File: src/rtl/fetch_queue.sv
// fetch_queue: FIFO of fetched {Instr, PC, PC+4} between fetch and decode.
// The head entry falls through to decode. FullF stalls the PC. FlushQ empties
// the queue on a redirect.
module fetch_queue #(
    parameter int          XLEN  = 32,
    parameter int          DEPTH = 4,
    parameter logic [31:0] NOP   = 32'h0000_0013
) (
    input  logic                     clk,
    input  logic                     rst_n,
    input  logic                     ValidF,
    input  logic [31:0]              InstrF,
    input  logic [XLEN-1:0]          PCF,
    input  logic [XLEN-1:0]          PCPlus4F,
    input  logic                     FlushQ,
    input  logic                     StallD,
    output logic                     FullF,
    output logic                     ValidD,
    output logic [31:0]              InstrD,
    output logic [XLEN-1:0]          PCD,
    output logic [XLEN-1:0]          PCPlus4D,
    output logic [$clog2(DEPTH):0]   CountQ
);

    localparam int PTR_W = $clog2(DEPTH);
    localparam int CNT_W = PTR_W + 1;

    // Entry storage. It is never reset, because the pointers alone define
    // which entries are live.
    logic [31:0]      r_instr [DEPTH];
    logic [XLEN-1:0]  r_pc    [DEPTH];
    logic [XLEN-1:0]  r_pc4   [DEPTH];

    logic [PTR_W-1:0] r_wptr;
    logic [PTR_W-1:0] r_rptr;
    logic [CNT_W-1:0] r_count;

    logic             w_full;
    logic             w_valid;
    logic             w_enq;
    logic             w_deq;

    assign w_full  = (r_count == CNT_W'(DEPTH));
    assign w_valid = (r_count != '0);

    // A full queue refuses the enqueue even when a dequeue frees a slot in
    // the same cycle. This keeps FullF purely registered.
    assign w_enq = ValidF & ~w_full & ~FlushQ;
    assign w_deq = w_valid & ~StallD & ~FlushQ;

    // Write the incoming fetch bundle at the write pointer.
    always_ff @(posedge clk) begin
        if (w_enq) begin
            r_instr[r_wptr] <= InstrF;
            r_pc[r_wptr]    <= PCF;
            r_pc4[r_wptr]   <= PCPlus4F;
        end
    end

    // Update the pointers and occupancy. Reset has priority over flush,
    // and flush has priority over normal traffic.
    always_ff @(posedge clk) begin
        if (!rst_n) begin
            r_wptr  <= '0;
            r_rptr  <= '0;
            r_count <= '0;
        end else if (FlushQ) begin
            r_wptr  <= '0;
            r_rptr  <= '0;
            r_count <= '0;
        end else begin
            if (w_enq) begin
                r_wptr <= r_wptr + PTR_W'(1);
            end
            if (w_deq) begin
                r_rptr <= r_rptr + PTR_W'(1);
            end
            case ({w_enq, w_deq})
                2'b10:   r_count <= r_count + CNT_W'(1);
                2'b01:   r_count <= r_count - CNT_W'(1);
                default: r_count <= r_count;
            endcase
        end
    end

    assign FullF    = w_full;
    assign ValidD   = w_valid;
    assign CountQ   = r_count;
    assign InstrD   = w_valid ? r_instr[r_rptr] : NOP;
    assign PCD      = w_valid ? r_pc[r_rptr]    : '0;
    assign PCPlus4D = w_valid ? r_pc4[r_rptr]   : '0;

endmodule

File: config.mk
export PLATFORM = ihp-sg13g2
export DESIGN_NAME = fetch_queue
export DESIGN_NICKNAME = d
export VERILOG_FILES = /design/src/rtl/fetch_queue.sv
export SDC_FILE = /design/constraint.sdc
export NUM_CORES = 1
export LEC_CHECK = 0
export ABC_CLOCK_PERIOD_IN_PS = 1300
export BUFFER_PORTS_ARGS = -buffer_cell sg13g2_buf_2
export CAP_MARGIN = 20
export CORE_ASPECT_RATIO = 0.5
export CORE_MARGIN = 24
export CORE_UTILIZATION = 40
export DETAILED_ROUTE_END_ITERATION = 8
export SLEW_MARGIN = 5
export SYNTH_ARGS = -nofsm -noshare
export SYNTH_HDL_FRONTEND = slang
export SYNTH_SLANG_ARGS = --single-unit
File: constraint.sdc
create_clock -name clk -period 1.3 [get_ports clk]
set_input_delay 0.13 -clock clk [delete_from_list [all_inputs] [get_ports clk]]
set_output_delay 0.13 -clock clk [all_outputs]
set_load 0.02 [all_outputs]
File: ihp-sg13g2_excerpts/config.mk
# Excerpt of ihp-sg13g2/config.mk
# A value set with ?= is a default, which the design's own settings replace.
export DONT_USE_CELLS += \
sg13g2_lgcp_1 \
sg13g2_sighold \
sg13g2_slgcp_1 \
sg13g2_dfrbp_2
export MIN_ROUTING_LAYER    ?= Metal2
export MAX_ROUTING_LAYER    ?= Metal5
File: ihp-sg13g2_excerpts/tech.lef
# Excerpt of ihp-sg13g2/lef/sg13g2_tech.lef
LAYER Metal1
  TYPE ROUTING ;
  DIRECTION HORIZONTAL ;
  PITCH 0.42 ;
  WIDTH 0.16 ;
END Metal1
LAYER Metal2
  TYPE ROUTING ;
  DIRECTION VERTICAL ;
  PITCH 0.48 ;
  WIDTH 0.20 ;
END Metal2
LAYER Metal3
  TYPE ROUTING ;
  DIRECTION HORIZONTAL ;
  PITCH 0.42 ;
  WIDTH 0.20 ;
END Metal3
LAYER Metal4
  TYPE ROUTING ;
  DIRECTION VERTICAL ;
  PITCH 0.48 ;
  WIDTH 0.20 ;
END Metal4
LAYER Metal5
  TYPE ROUTING ;
  DIRECTION HORIZONTAL ;
  PITCH 0.42 ;
  WIDTH 0.20 ;
END Metal5
# Excerpt of ihp-sg13g2/lef/sg13g2_stdcell.lef
SITE CoreSite
  CLASS CORE ;
  SIZE 0.48 BY 3.78 ;
END CoreSite
File: ihp-sg13g2_excerpts/setRC.tcl
# Excerpt of ihp-sg13g2/setRC.tcl
# kohm/um and pF/um, for estimates until the routed wires are extracted.
set_layer_rc -layer Metal2 -resistance 2.53519E-03 -capacitance 1.69121E-04
set_layer_rc -layer Metal3 -resistance 1.54329E-03 -capacitance 1.82832E-04
set_layer_rc -layer Metal4 -resistance 6.31424E-04 -capacitance 1.66454E-04
set_layer_rc -layer Metal5 -resistance 6.84051E-04 -capacitance 8.57431E-05
set_wire_rc -signal -resistance 2.07259E-03 -capacitance 1.73072E-04
set_wire_rc -clock -resistance 2.48603E-03 -capacitance 1.44812E-04
File: ihp-sg13g2_excerpts/cells.lib
/* Excerpt of the cell library that the flow read, with its values unchanged. It holds, for a
   selection of cell families, the type with the most total area after synthesis (run 1). Some cells
   of the worst setup path after synthesis (run 1) are included. Delay tables are given for some
   arcs of that path, cut to the rows and columns near its slews and loads. The other tables are
   samples, cut to their first index points. Everything else is left out. */
/* ihp-sg13g2/lib/sg13g2_stdcell_typ_1p20V_25C.lib */
library (sg13g2_stdcell_typ_1p20V_25C) {
  delay_model : table_lookup;
  capacitive_load_unit (1,pf);
  leakage_power_unit : "1pW";
  time_unit : "1ns";
  voltage_unit : "1V";
  nom_temperature : 25;
  nom_voltage : 1.2;
  operating_conditions (sg13g2_stdcell_typ_1p20V_25C) {
    process : 1;
    temperature : 25;
    voltage : 1.2;
  }
  lu_table_template (TIMING_DELAY_7x7ds1) {
    variable_1 : input_net_transition;
    variable_2 : total_output_net_capacitance;
  }
  power_lut_template (passive_POWER_7x1ds1) {
    variable_1 : input_transition_time;
  }
  cell (sg13g2_and2_1) {
    area : 9.072;
    cell_leakage_power : 137.61;
    pin (X) {
      direction : "output";
      function : "(A*B)";
    }
    pin (A) {
      direction : "input";
      capacitance : 0.00254256;
    }
    pin (B) {
      direction : "input";
      capacitance : 0.00253612;
    }
  }
  cell (sg13g2_buf_16) {
    area : 45.36;
    pin (X) {
      direction : "output";
      function : "A";
      timing () {
        related_pin : "A";
        timing_sense : positive_unate;
        timing_type : combinational;
        cell_fall (TIMING_DELAY_7x7ds1) {
          index_1 ("0.0966, 0.174");
          index_2 ("0.001, 0.3744");
          values ( \
            "0.100157, 0.167888", \
            "0.124746, 0.194519" \
          );
        }
      }
    }
    pin (A) {
      direction : "input";
      capacitance : 0.0170499;
    }
  }
  cell (sg13g2_dfrbpq_1) {
    area : 48.9888;
    cell_leakage_power : 510.516;
    pin (Q) {
      direction : "output";
      function : "IQ";
      timing () {
        related_pin : "CLK";
        timing_sense : non_unate;
        timing_type : rising_edge;
        cell_fall (TIMING_DELAY_7x7ds1) {
          index_1 ("0.0186, 0.0966");
          index_2 ("0.001, 0.0234, 0.039");
          values ( \
            "0.154285, 0.209118, 0.243731", \
            "0.191894, 0.246853, 0.281603" \
          );
        }
      }
    }
    pin (CLK) {
      direction : "input";
      capacitance : 0.00276968;
      internal_power () {
        rise_power (passive_POWER_7x1ds1) {
          index_1 ("0.0186, 0.0966, 0.174");
          values ( \
            "0.0110468, 0.0106605, 0.0106869" \
          );
        }
      }
    }
    pin (D) {
      direction : "input";
      capacitance : 0.00141962;
    }
    pin (RESET_B) {
      direction : "input";
      capacitance : 0.00508666;
    }
    ff (IQ,IQN) {
      clear : "RESET_B'";
      clocked_on : "CLK";
      next_state : "D";
    }
  }
  cell (sg13g2_mux2_1) {
    area : 18.144;
    cell_leakage_power : 246.339;
    pin (X) {
      direction : "output";
      function : "(!S*A0)+(S*A1)";
    }
    pin (A0) {
      direction : "input";
      capacitance : 0.00278055;
    }
    pin (A1) {
      direction : "input";
      capacitance : 0.00288461;
    }
    pin (S) {
      direction : "input";
      capacitance : 0.00505031;
    }
  }
  cell (sg13g2_nand2b_2) {
    area : 14.5152;
    pin (Y) {
      direction : "output";
      function : "!(!A_N*B)";
      timing () {
        related_pin : "A_N";
        timing_sense : positive_unate;
        timing_type : combinational;
        cell_fall (TIMING_DELAY_7x7ds1) {
          index_1 ("0.0186, 0.0966");
          index_2 ("0.001, 0.0468");
          values ( \
            "0.0842136, 0.188233", \
            "0.122387, 0.226631" \
          );
        }
      }
    }
    pin (A_N) {
      direction : "input";
      capacitance : 0.00219968;
    }
    pin (B) {
      direction : "input";
      capacitance : 0.00561566;
    }
  }
  cell (sg13g2_o21ai_1) {
    area : 9.072;
    pin (Y) {
      direction : "output";
      function : "!((A1+A2)*B1)";
      timing () {
        related_pin : "A2";
        timing_sense : negative_unate;
        timing_type : combinational;
        cell_rise (TIMING_DELAY_7x7ds1) {
          index_1 ("0.0186, 0.0966");
          index_2 ("0.001, 0.0234, 0.039");
          values ( \
            "0.0584838, 0.216364, 0.323736", \
            "0.0878974, 0.251992, 0.359716" \
          );
        }
      }
    }
    pin (A1) {
      direction : "input";
      capacitance : 0.00337155;
    }
    pin (A2) {
      direction : "input";
      capacitance : 0.0033406;
    }
    pin (B1) {
      direction : "input";
      capacitance : 0.00320963;
    }
  }
  cell (sg13g2_or4_1) {
    area : 14.5152;
    pin (X) {
      direction : "output";
      function : "(A+B+C+D)";
      timing () {
        related_pin : "D";
        timing_sense : positive_unate;
        timing_type : combinational;
        cell_rise (TIMING_DELAY_7x7ds1) {
          index_1 ("0.0966, 0.174");
          index_2 ("0.001, 0.0234");
          values ( \
            "0.0945454, 0.161884", \
            "0.11793, 0.186683" \
          );
        }
      }
    }
    pin (A) {
      direction : "input";
      capacitance : 0.00258785;
    }
    pin (B) {
      direction : "input";
      capacitance : 0.00249715;
    }
    pin (C) {
      direction : "input";
      capacitance : 0.00246439;
    }
    pin (D) {
      direction : "input";
      capacitance : 0.00238229;
    }
  }
}
# The excerpt's cells in the synthesized netlist (run 1)
[synth_cells_by_type]
columns = ["cell", "count", "total_area_um2"]
rows = [
  ["dfrbpq_1", 393, 19252.6],
  ["mux2_1", 378, 6858.4],
  ["and2_1", 95, 861.8],
  ["buf_16", 6, 272.2],
  ["o21ai_1", 4, 36.3],
  ["nand2b_2", 1, 14.5],
  ["or4_1", 1, 14.5],
  ["other types (22)", 224, 5305.3],
  ["all cells", 1102, 32615.7],
]

# Worst setup path after synthesis (run 1), arc by arc
# Ideal clock, no wire load.
[synth_path_start]
path_kind = "register to register"
launch_clk_at_ns = 0.0000
[synth_arcs]
columns = ["cell", "arc", "edges", "in_slew_ns", "load_pF", "arc_delay_ns"]
rows = [
  ["dfrbpq_1", "CLK->Q", "rise->fall", 0.0000, 0.0368, 0.2297],
  ["buf_16", "A->X", "fall->fall", 0.1184, 0.0280, 0.1120],
  ["nand2b_2", "A_N->Y", "fall->fall", 0.0249, 0.0092, 0.1058],
  ["o21ai_1", "A2->Y", "fall->rise", 0.0431, 0.0133, 0.1556],
  ["or4_1", "D->X", "rise->rise", 0.1670, 0.0087, 0.1394],
  ["buf_8", "A->X", "rise->rise", 0.0502, 0.0609, 0.0948],
  ["buf_16", "A->X", "rise->rise", 0.0445, 0.0999, 0.0882],
  ["buf_16", "A->X", "rise->rise", 0.0395, 0.0510, 0.0760],
  ["mux2_1", "S->X", "rise->fall", 0.0275, 0.0014, 0.1437],
]
[synth_capture]
t_arrival_ns = 1.1452
required_time_ns = 1.1783
path_slack_ns = 0.0331

==> results of run 1 <==
## area by class of cell
type | instances | area [sq um]
Clock buffer | 66 | 2990
Clock inverter | 1 | 5.44
Fill cell | 3853 | 35000
Inverter | 6 | 34.5
Multi-Input combinational cell | 620 | 12000
Sequential cell | 393 | 19300
Tie cell | 393 | 2850
Timing Repair Buffer | 392 | 7150
## how the worst max path moves through the flow
stage / startpoint / end / slack [ns] / depth (start not counted)
3_3_place_gp: CountQ[0] / r_pc[2][13] / 0.04 / 8
6_report: CountQ[0] / r_instr[2][1] / -0.08 / 10
3_5_place_dp: CountQ[0] / r_instr[3][14] / -0.09 / 8
2_1_floorplan: CountQ[0] / r_instr[0][0] / 0.03 / 8
4_1_cts: flip-flop / PCD[16] / -0.09 / 6
5_1_grt: CountQ[0] / r_instr[2][7] / -0.15 / 10
## cells by family (layout without fill, tap and decap cells)
logic type | Yosys count | in the layout | share of synthesized area
simple gates | 126 | 126 | 0.0359
compound gates | 9 | 9 | 0.00267
flops | 393 | 393 | 0.590
buf+inv | 88 | 465 | 0.0426
other cells | 1 | 393 | 0.000223
xor+xnor | 5 | 5 | 0.00223
mux | 480 | 480 | 0.326
## metal layers
metal	vias to the layer above	global-route usage	wire length, um
Metal1	5599	-	-
Metal2	4470	0.167	34400
Metal3	39	0.102	23700
Metal4	0	0.000524	303
Metal5	-	0	0
## report_power, final
| group | switching (mW) | internal (mW) |
|---|---|---|
| registers | 0.517 | 18.3 |
| logic | 0.795 | 1.61 |
| clock network | 3.66 | 7.37 |
| total | 4.97 | 27.3 |
## flip-flops by register name, indices dropped and copies added (netlist names), named ones only
name / flops
r_wptr: 2
r_instr: 128
CountQ: 3
r_pc: 128
r_pc4: 128
r_rptr: 2
## worst max-delay path, cell delays in order, from the launching register on
cell and delay [ns]:
dfrbpq_1 0.18, buf_1 0.07, nand2b_2 0.09, o21ai_1 0.11, buf_1 0.10, nor4_2 0.15
buf_2 0.15, buf_16 0.09, buf_16 0.08, buf_1 0.07, mux2_1 0.16
## per-stage QoR
stage	instance area (sq um)	hold WS, ns	std cells	power (mW)	setup TNS, ns
2_1_floorplan	35500	0.259	1494	20.4	0
3_3_place_gp	37800	0.308	1759	21.1	0
3_5_place_dp	37900	0.309	1760	21.1	-0.669
4_1_cts	42400	0.00664	1838	32.3	-6.18
5_1_grt	44300	0.000826	1871	33.2	-18.58
6_report	44300	0.0612	1871	32.3	-2.30
## what timing repair did
action	in CTS	in global routing
setup buffers	12	34
hold buffers	0	0
resized for setup	130	137
pin swaps	26	27
endpoints found under the setup margin	104	346
## cell usage in the layout, fill, tap and decap left out, drive strengths merged
cell type  netlist  routed
and3             1       1
buf             82     458
o21ai            4       4
nand2            2       2
a221oi           1       1
nand2b           4       4
nor2b            2       2
nor3             4       4
a21oi            4       4
nor2             7       7
xnor2            5       5
and2            95      95
tiehi            1     393
nor4             1       1
mux2           384     384
or2              4       4
mux4            96      96
nand3b           3       3
nand3            2       2
or4              1       1
dfrbpq         393     393
inv              6       7
==> summary.md, run 1 <==
| Metric | Value |
|---|---|
| Hold Fails Final Rpt | `0` |
| Period utilization | `1.06` |
| Max-Cap Viols | `0` |
| DR pass1 iterations | `4` |
| Worst slew pin tran | `0.240 ns` |
| Total gr overflow | `0` |
| Clock edge transition at the registers on the reported setup and hold paths | `0.03 ns` |
| RSZ-0062 raised after global routing | `yes` |
| Worst r2r src | `CountQ[0]` |
| Die Y | `250 um` |
| Cell depth of the worst flop-to-flop path | `10` |
| GP Congestion | `0.466` |
| Leak Pwr | `2630 nW` |
| Mapped Cells | `1,102` |
| Clock root cell | `buf_16` |
| Maximum clock frequency | `727 MHz` |
| First-pass GRT wire length | `86,500 um` |
| CP Class | `reg -> reg` |
| Hold endpoint | `r_pc4[0][8]` |
| Share of cells above drive strength 1 | `0.238` |
| Clk buf depth | `3` |
| Status | `complete, but fails checks` |
| Clk_skew | `0.0102 ns` |
| CTS tree | `done` |
| Area grow syn2layout | `35.8%` |
| Fin. max-slew vios | `0` |
| Initial Utilization | `0.411` |
| Worst Slack Setup Final | `-0.0755 ns` |
| Detailed placer's ending HPWL | `43,600 um` |
| N_diodes | `0` |
| Initial antenna violation count | `0` |
| Top-count cell post-synth | `dfrbpq_1` |
| Synth Warn # | `1` |
| CTS Sinks | `393` |
| Rel. slew slack | `0.904` |
| Area of the core | `79,300 sq um` |
| Tapcells | `0` |
| Vias | `10,100` |
| Core Util, Final | `0.558` |
| Fin nets | `1,966` |
| Startpoint types | `flip-flop` |
| Crit path DAT | `1.53 ns` |
| Post-placement setup slack | `-0.0909 ns` |
| I/O pins | `202` |
| Total GRT Usage | `0.0657` |
| Min-delay src | `PCPlus4F[8]` |
| Max H-tree Level | `3` |
| Number of global-route vias before repair | `11,500` |
| FP Rows | `52` |
| CP max FO | `8` |
| Reg-to-reg endpoint | `r_instr[2][1]` |
| Worst skew pair latency | `0.29 ns` |
| IO buf count | `201` |
| Via density | `5.40` |
| Ranking of synthesized cells by area | `dfrbpq_1, mux2_1, mux4_1` |
| Seq/Total Area, Yosys | `0.590` |
| Synthesized area | `32,600 sq um` |
| DRT iter0 DRCs | `414` |
| R2r setup slk | `-0.08 ns` |
| Avg WL per Cell | `31.2 um` |
| Pins over their fanout limit | `0` |
| Die area | `113,000 sq um` |
| Top cells by count, synth | `dfrbpq_1, mux2_1, mux4_1` |
| Largest net degree at the start of global routing | `9` |
| Endpoint class of the critical path | `flip-flop` |
| Setup-failing EPs final | `127` |
| Violated checks | `setup timing` |
| Syn Area/Cell | `29.6 sq um` |
| Detailed Route WL | `58,400 um` |
| Cell taking the most area after synthesis | `dfrbpq_1` |
| Hold Path Stages | `2` |
| Pwr dens | `729 nW/um^2` |
| #FFs+latches synth | `393` |
| Post-synth top area share | `0.590` |
| Crit path time final | `1.38 ns` |
| Antenna viol nets, final | `0` |
| Top FF cell, synth | `dfrbpq_1` |
| Min-Delay Path Class | `in -> reg` |
| Worst Path Required | `1.46 ns` |
| # DRC | `0` |
| Inserted Clock Buffers | `59` |
| Die width | `452 um` |
| Synth cell types | `29` |
| Worst IR Drop VDD | `11,200 uV` |
No activity file was read; power rests on OpenSTA's default activity.
==> run 2, diff against run 1 <==
--- a/config.mk
+++ b/config.mk
@@ -5,6 +5,7 @@
 export SDC_FILE = /design/constraint.sdc
 export NUM_CORES = 1
 export LEC_CHECK = 0
+export ABC_AREA = 1
 export ABC_CLOCK_PERIOD_IN_PS = 1300
 export BUFFER_PORTS_ARGS = -buffer_cell sg13g2_buf_2
 export CAP_MARGIN = 20
==> run 2 against run 1 <==
Effect of this change: the flow still finishes with violations (setup timing); flip-flop and latch count is the same; synthesized area grew 9.4%; sequential power is essentially flat; die area grew 8.0%; final cell count grew 60%; first-iteration DRC count grew 100%; register-to-register slack gained 0.02 ns; setup slack lost 0.026 ns; critical path depth shrank 2; clock-buffer cell count is the same; combinational power grew 8%; utilization grew 1.3 points; critical endpoint is now InstrD[8].
==> summary.md, run 2 <==
| Metric | Value |
|---|---|
| Die area | `122,000 sq um (+8.0%)` |
| Fin. max-slew vios | `0 (unchanged)` |
| RSZ-0062 raised after global routing | `yes` |
| GP Congestion | `0.479 (+2.9%)` |
| Total GRT Usage | `0.0729 (+0.00721)` |
| Largest regs | `r_instr x128, r_pc4 x128, r_pc x128` |
| Cell taking the most area after synthesis | `dfrbpq_1` |
| Worst IR Drop VDD | `51,200 uV (+360%)` |
| CP Class | `reg -> out` |
| # DRC | `0 (unchanged)` |
| Via density | `5.37 (-0.60%)` |
| Status | `complete, but fails checks` |
| Worst Path Required | `1.17 ns (-0.29 ns)` |
| Maximum clock frequency | `713 MHz (-1.9%)` |
| Syn Area/Cell | `16.6 sq um (-44%)` |
| Cell depth of the worst flop-to-flop path | `10 (unchanged)` |
| Initial Utilization | `0.407 (-0.00431)` |
| N_diodes | `0 (unchanged)` |
| Max-Cap Viols | `0 (unchanged)` |
| Largest net degree at the start of global routing | `9 (unchanged)` |
| Mapped Cells | `2,152 (+95%)` |
| Critical path's largest stage delay | `0.21 ns (+0.03 ns)` |
| Max H-tree Level | `3 (unchanged)` |
| Worst slew pin tran | `0.223 ns (-0.0174 ns)` |
| Clk buf depth | `3 (unchanged)` |
| CP dominant cell by count | `buf_8` |
| CP max FO | `8 (unchanged)` |
| Rel. slew slack | `0.911 (+0.00692)` |
| Hold Fails Final Rpt | `0 (unchanged)` |
| Violated checks | `setup timing` |
| Clk_skew | `0.00576 ns (-0.00447 ns)` |
| Period utilization | `1.08 (+0.0201)` |
| Crit-path cells | `inv_4, buf_8, buf_8, buf_8, buf_1, o21ai_1, a21oi_2, buf_8` |
| Top FF cell, synth | `dfrbpq_1` |
| Tapcells | `0 (unchanged)` |
| Crit path max-delay cell type | `dfrbpq_2` |
| Crit path time final | `1.40 ns (+0.0261 ns)` |
| Share of cells above drive strength 1 | `0.230 (-0.00812)` |
| Endpoint class of the critical path | `output pin` |
| Synth Warn # | `1 (unchanged)` |
| Setup-failing EPs final | `160 (+26%)` |
| Clock edge transition at the registers on the reported setup and hold paths | `0.03 ns (about the same)` |
| IO buf count | `201 (unchanged)` |
| Area grow syn2layout | `40.5%` |
| Die Y | `259 um (+3.7%)` |
| Pwr dens | `643 nW/um^2 (-12%)` |
| Busiest grt layer | `Metal2` |
| Hold_buf cts | `0 (unchanged)` |
| #FFs+latches synth | `393 (unchanged)` |
| I/O pins | `202 (unchanged)` |
| Detailed placer's ending HPWL | `53,700 um (+23%)` |
| Min-Delay Path Class | `in -> reg` |
| Crit path DAT | `1.27 ns (-0.26 ns)` |
| First-pass GRT wire length | `108,000 um (+24%)` |
| Total gr overflow | `0 (unchanged)` |
| Pwr Total | `32.2 mW (-0.10%)` |
| Post-synth top area share | `0.540 (-0.0507)` |
| Inserted Clock Buffers | `59 (unchanged)` |
| Area of the core | `87,700 sq um (+11%)` |
| DR pass1 iterations | `4 (unchanged)` |
| Setup TNS | `-3.65 ns (-1.35 ns)` |
| Synthesized area | `35,700 sq um (+9.4%)` |
| Worst Slack Setup Final | `-0.102 ns (-0.0261 ns)` |
| Top-count cell post-synth | `o21ai_1` |
| Leak Pwr | `2800 nW (+6.5%)` |
| Most frequent cells in the layout | `o21ai_1, tiehi, dfrbpq_1` |
| Ranking of synthesized cells by area | `dfrbpq_1, o21ai_1, nand2_1` |
| Hold Path Stages | `3 (+1)` |
| Reg-to-reg endpoint | `r_pc[1][27]` |
| Top cells by count, synth | `o21ai_1, nand2_1, dfrbpq_1` |
| DRT iter0 DRCs | `826 (+100%)` |
| Fin nets | `3,090 (+57%)` |
| GR Util Metal2 | `0.192 (+0.0248)` |
| Antenna viol nets, final | `0 (unchanged)` |
| Worst r2r src | `CountQ[1]` |
| Most common library cell in the layout ignoring fill and taps | `o21ai_1` |
| Last element of the critical path | `InstrD[8]` |
| Die width | `470 um (+4.1%)` |
| Avg WL per Cell | `24.5 um (-22%)` |
| Initial antenna violation count | `0 (unchanged)` |
| Number of global-route vias before repair | `16,000 (+40%)` |
| CTS Sinks | `393 (unchanged)` |
| R2r setup slk | `-0.06 ns (+0.02 ns)` |
| FP Rows | `55 (+5.8%)` |
| Seq/Total Area, Yosys | `0.540 (-0.0507)` |
| GR Layer Usage Metal4 | `0.000315 (-0.000209)` |
| Worst skew pair latency | `0.29 ns (about the same)` |
| Grt Metal3 use | `0.109 (+0.00686)` |
| Pins over their fanout limit | `0 (unchanged)` |
| Clock root cell | `buf_16` |
| Detailed Route WL | `73,300 um (+25%)` |
| Startpoint types | `flip-flop` |
| Vias | `16,100 (+59%)` |
| Synth cell types | `22 (-24%)` |
| CTS tree | `done` |
run 2: cell count changes after synthesis, sizes merged, moves of 4 or more:
cell    change
inv       +203
mux2      -384
a21oi     +190
or2         -4
nand2b    +184
o21ai     +480
xnor2       -5
and2       -95
nand3      +96
nand2     +395
buf        +83
mux4       -96
run 2: kinds of logic after synthesis:
group	synth area share
buf+inv	0.128
compound gates	0.173
xor+xnor	0.000407
flops	0.540
simple gates	0.159
other cells	0.000203
run 2: metal layers:
metal / up-vias / wire length, um
Metal1: 8630 / -
Metal2: 7180 / 43400
Metal3: 272 / 28400
Metal4: 2 / 1470
Metal5: - / 10
run 2: layout make-up:
class	count	area (sq um)
flip-flops and latches	393	19300
clock inverters	1	5.44
multi-input cells	1384	12400
fillers	4560	37600
repair buffers	549	11400
clock buffers	66	2990
tie cells	393	2850
inverters	209	1160
run 2: worst max-delay path, delay by kind of cell (launching register included):
kind,cells,cell delay (ns)
AOI/OAI and AO/OA,2,0.26
buffers and inverters,6,0.51
DFF,1,0.21
run 2: power breakdown:
group	switching, mW	internal [mW]
clock	3.70	7.37
sequential	0.448	18.1
combinational	1.22	1.36
total	5.37	26.9
run 2: through the flow:
stage,setup slack (ns),cells,hold WS (ns),instance area (sq um),utilization
floorplan,0.124,2544,0.264,38500,-
global placement,0.0484,2868,0.275,39900,0.455
detailed placement,0.0243,2868,0.279,39900,0.455
CTS,-0.0960,2939,0.0359,44700,0.509
global route,-0.217,2995,0.0457,50100,0.571
finish,-0.102,2995,0.0758,50100,0.571
run 2: repair_timing:
action / in CTS / in global routing
resized for setup: 254 / 492
gates cloned: 0 / 0
setup buffers: 4 / 59
setup endpoints to repair: 96 / 443
pin swaps: 52 / 128
run 2: how the worst min path moves through the flow:
| stage | from | endpoint | slack, ns |
|---|---|---|---|
| floorplan | r_instr[1][10] | r_instr[1][10] | 0.26 |
| global placement | r_pc4[0][11] | r_pc4[0][11] | 0.27 |
| detailed placement | r_pc[0][5] | r_pc[0][5] | 0.28 |
| CTS | InstrF[18] | r_instr[3][18] | 0.04 |
| global route | InstrF[7] | r_instr[3][7] | 0.05 |
| finish | InstrF[7] | r_instr[3][7] | 0.08 |
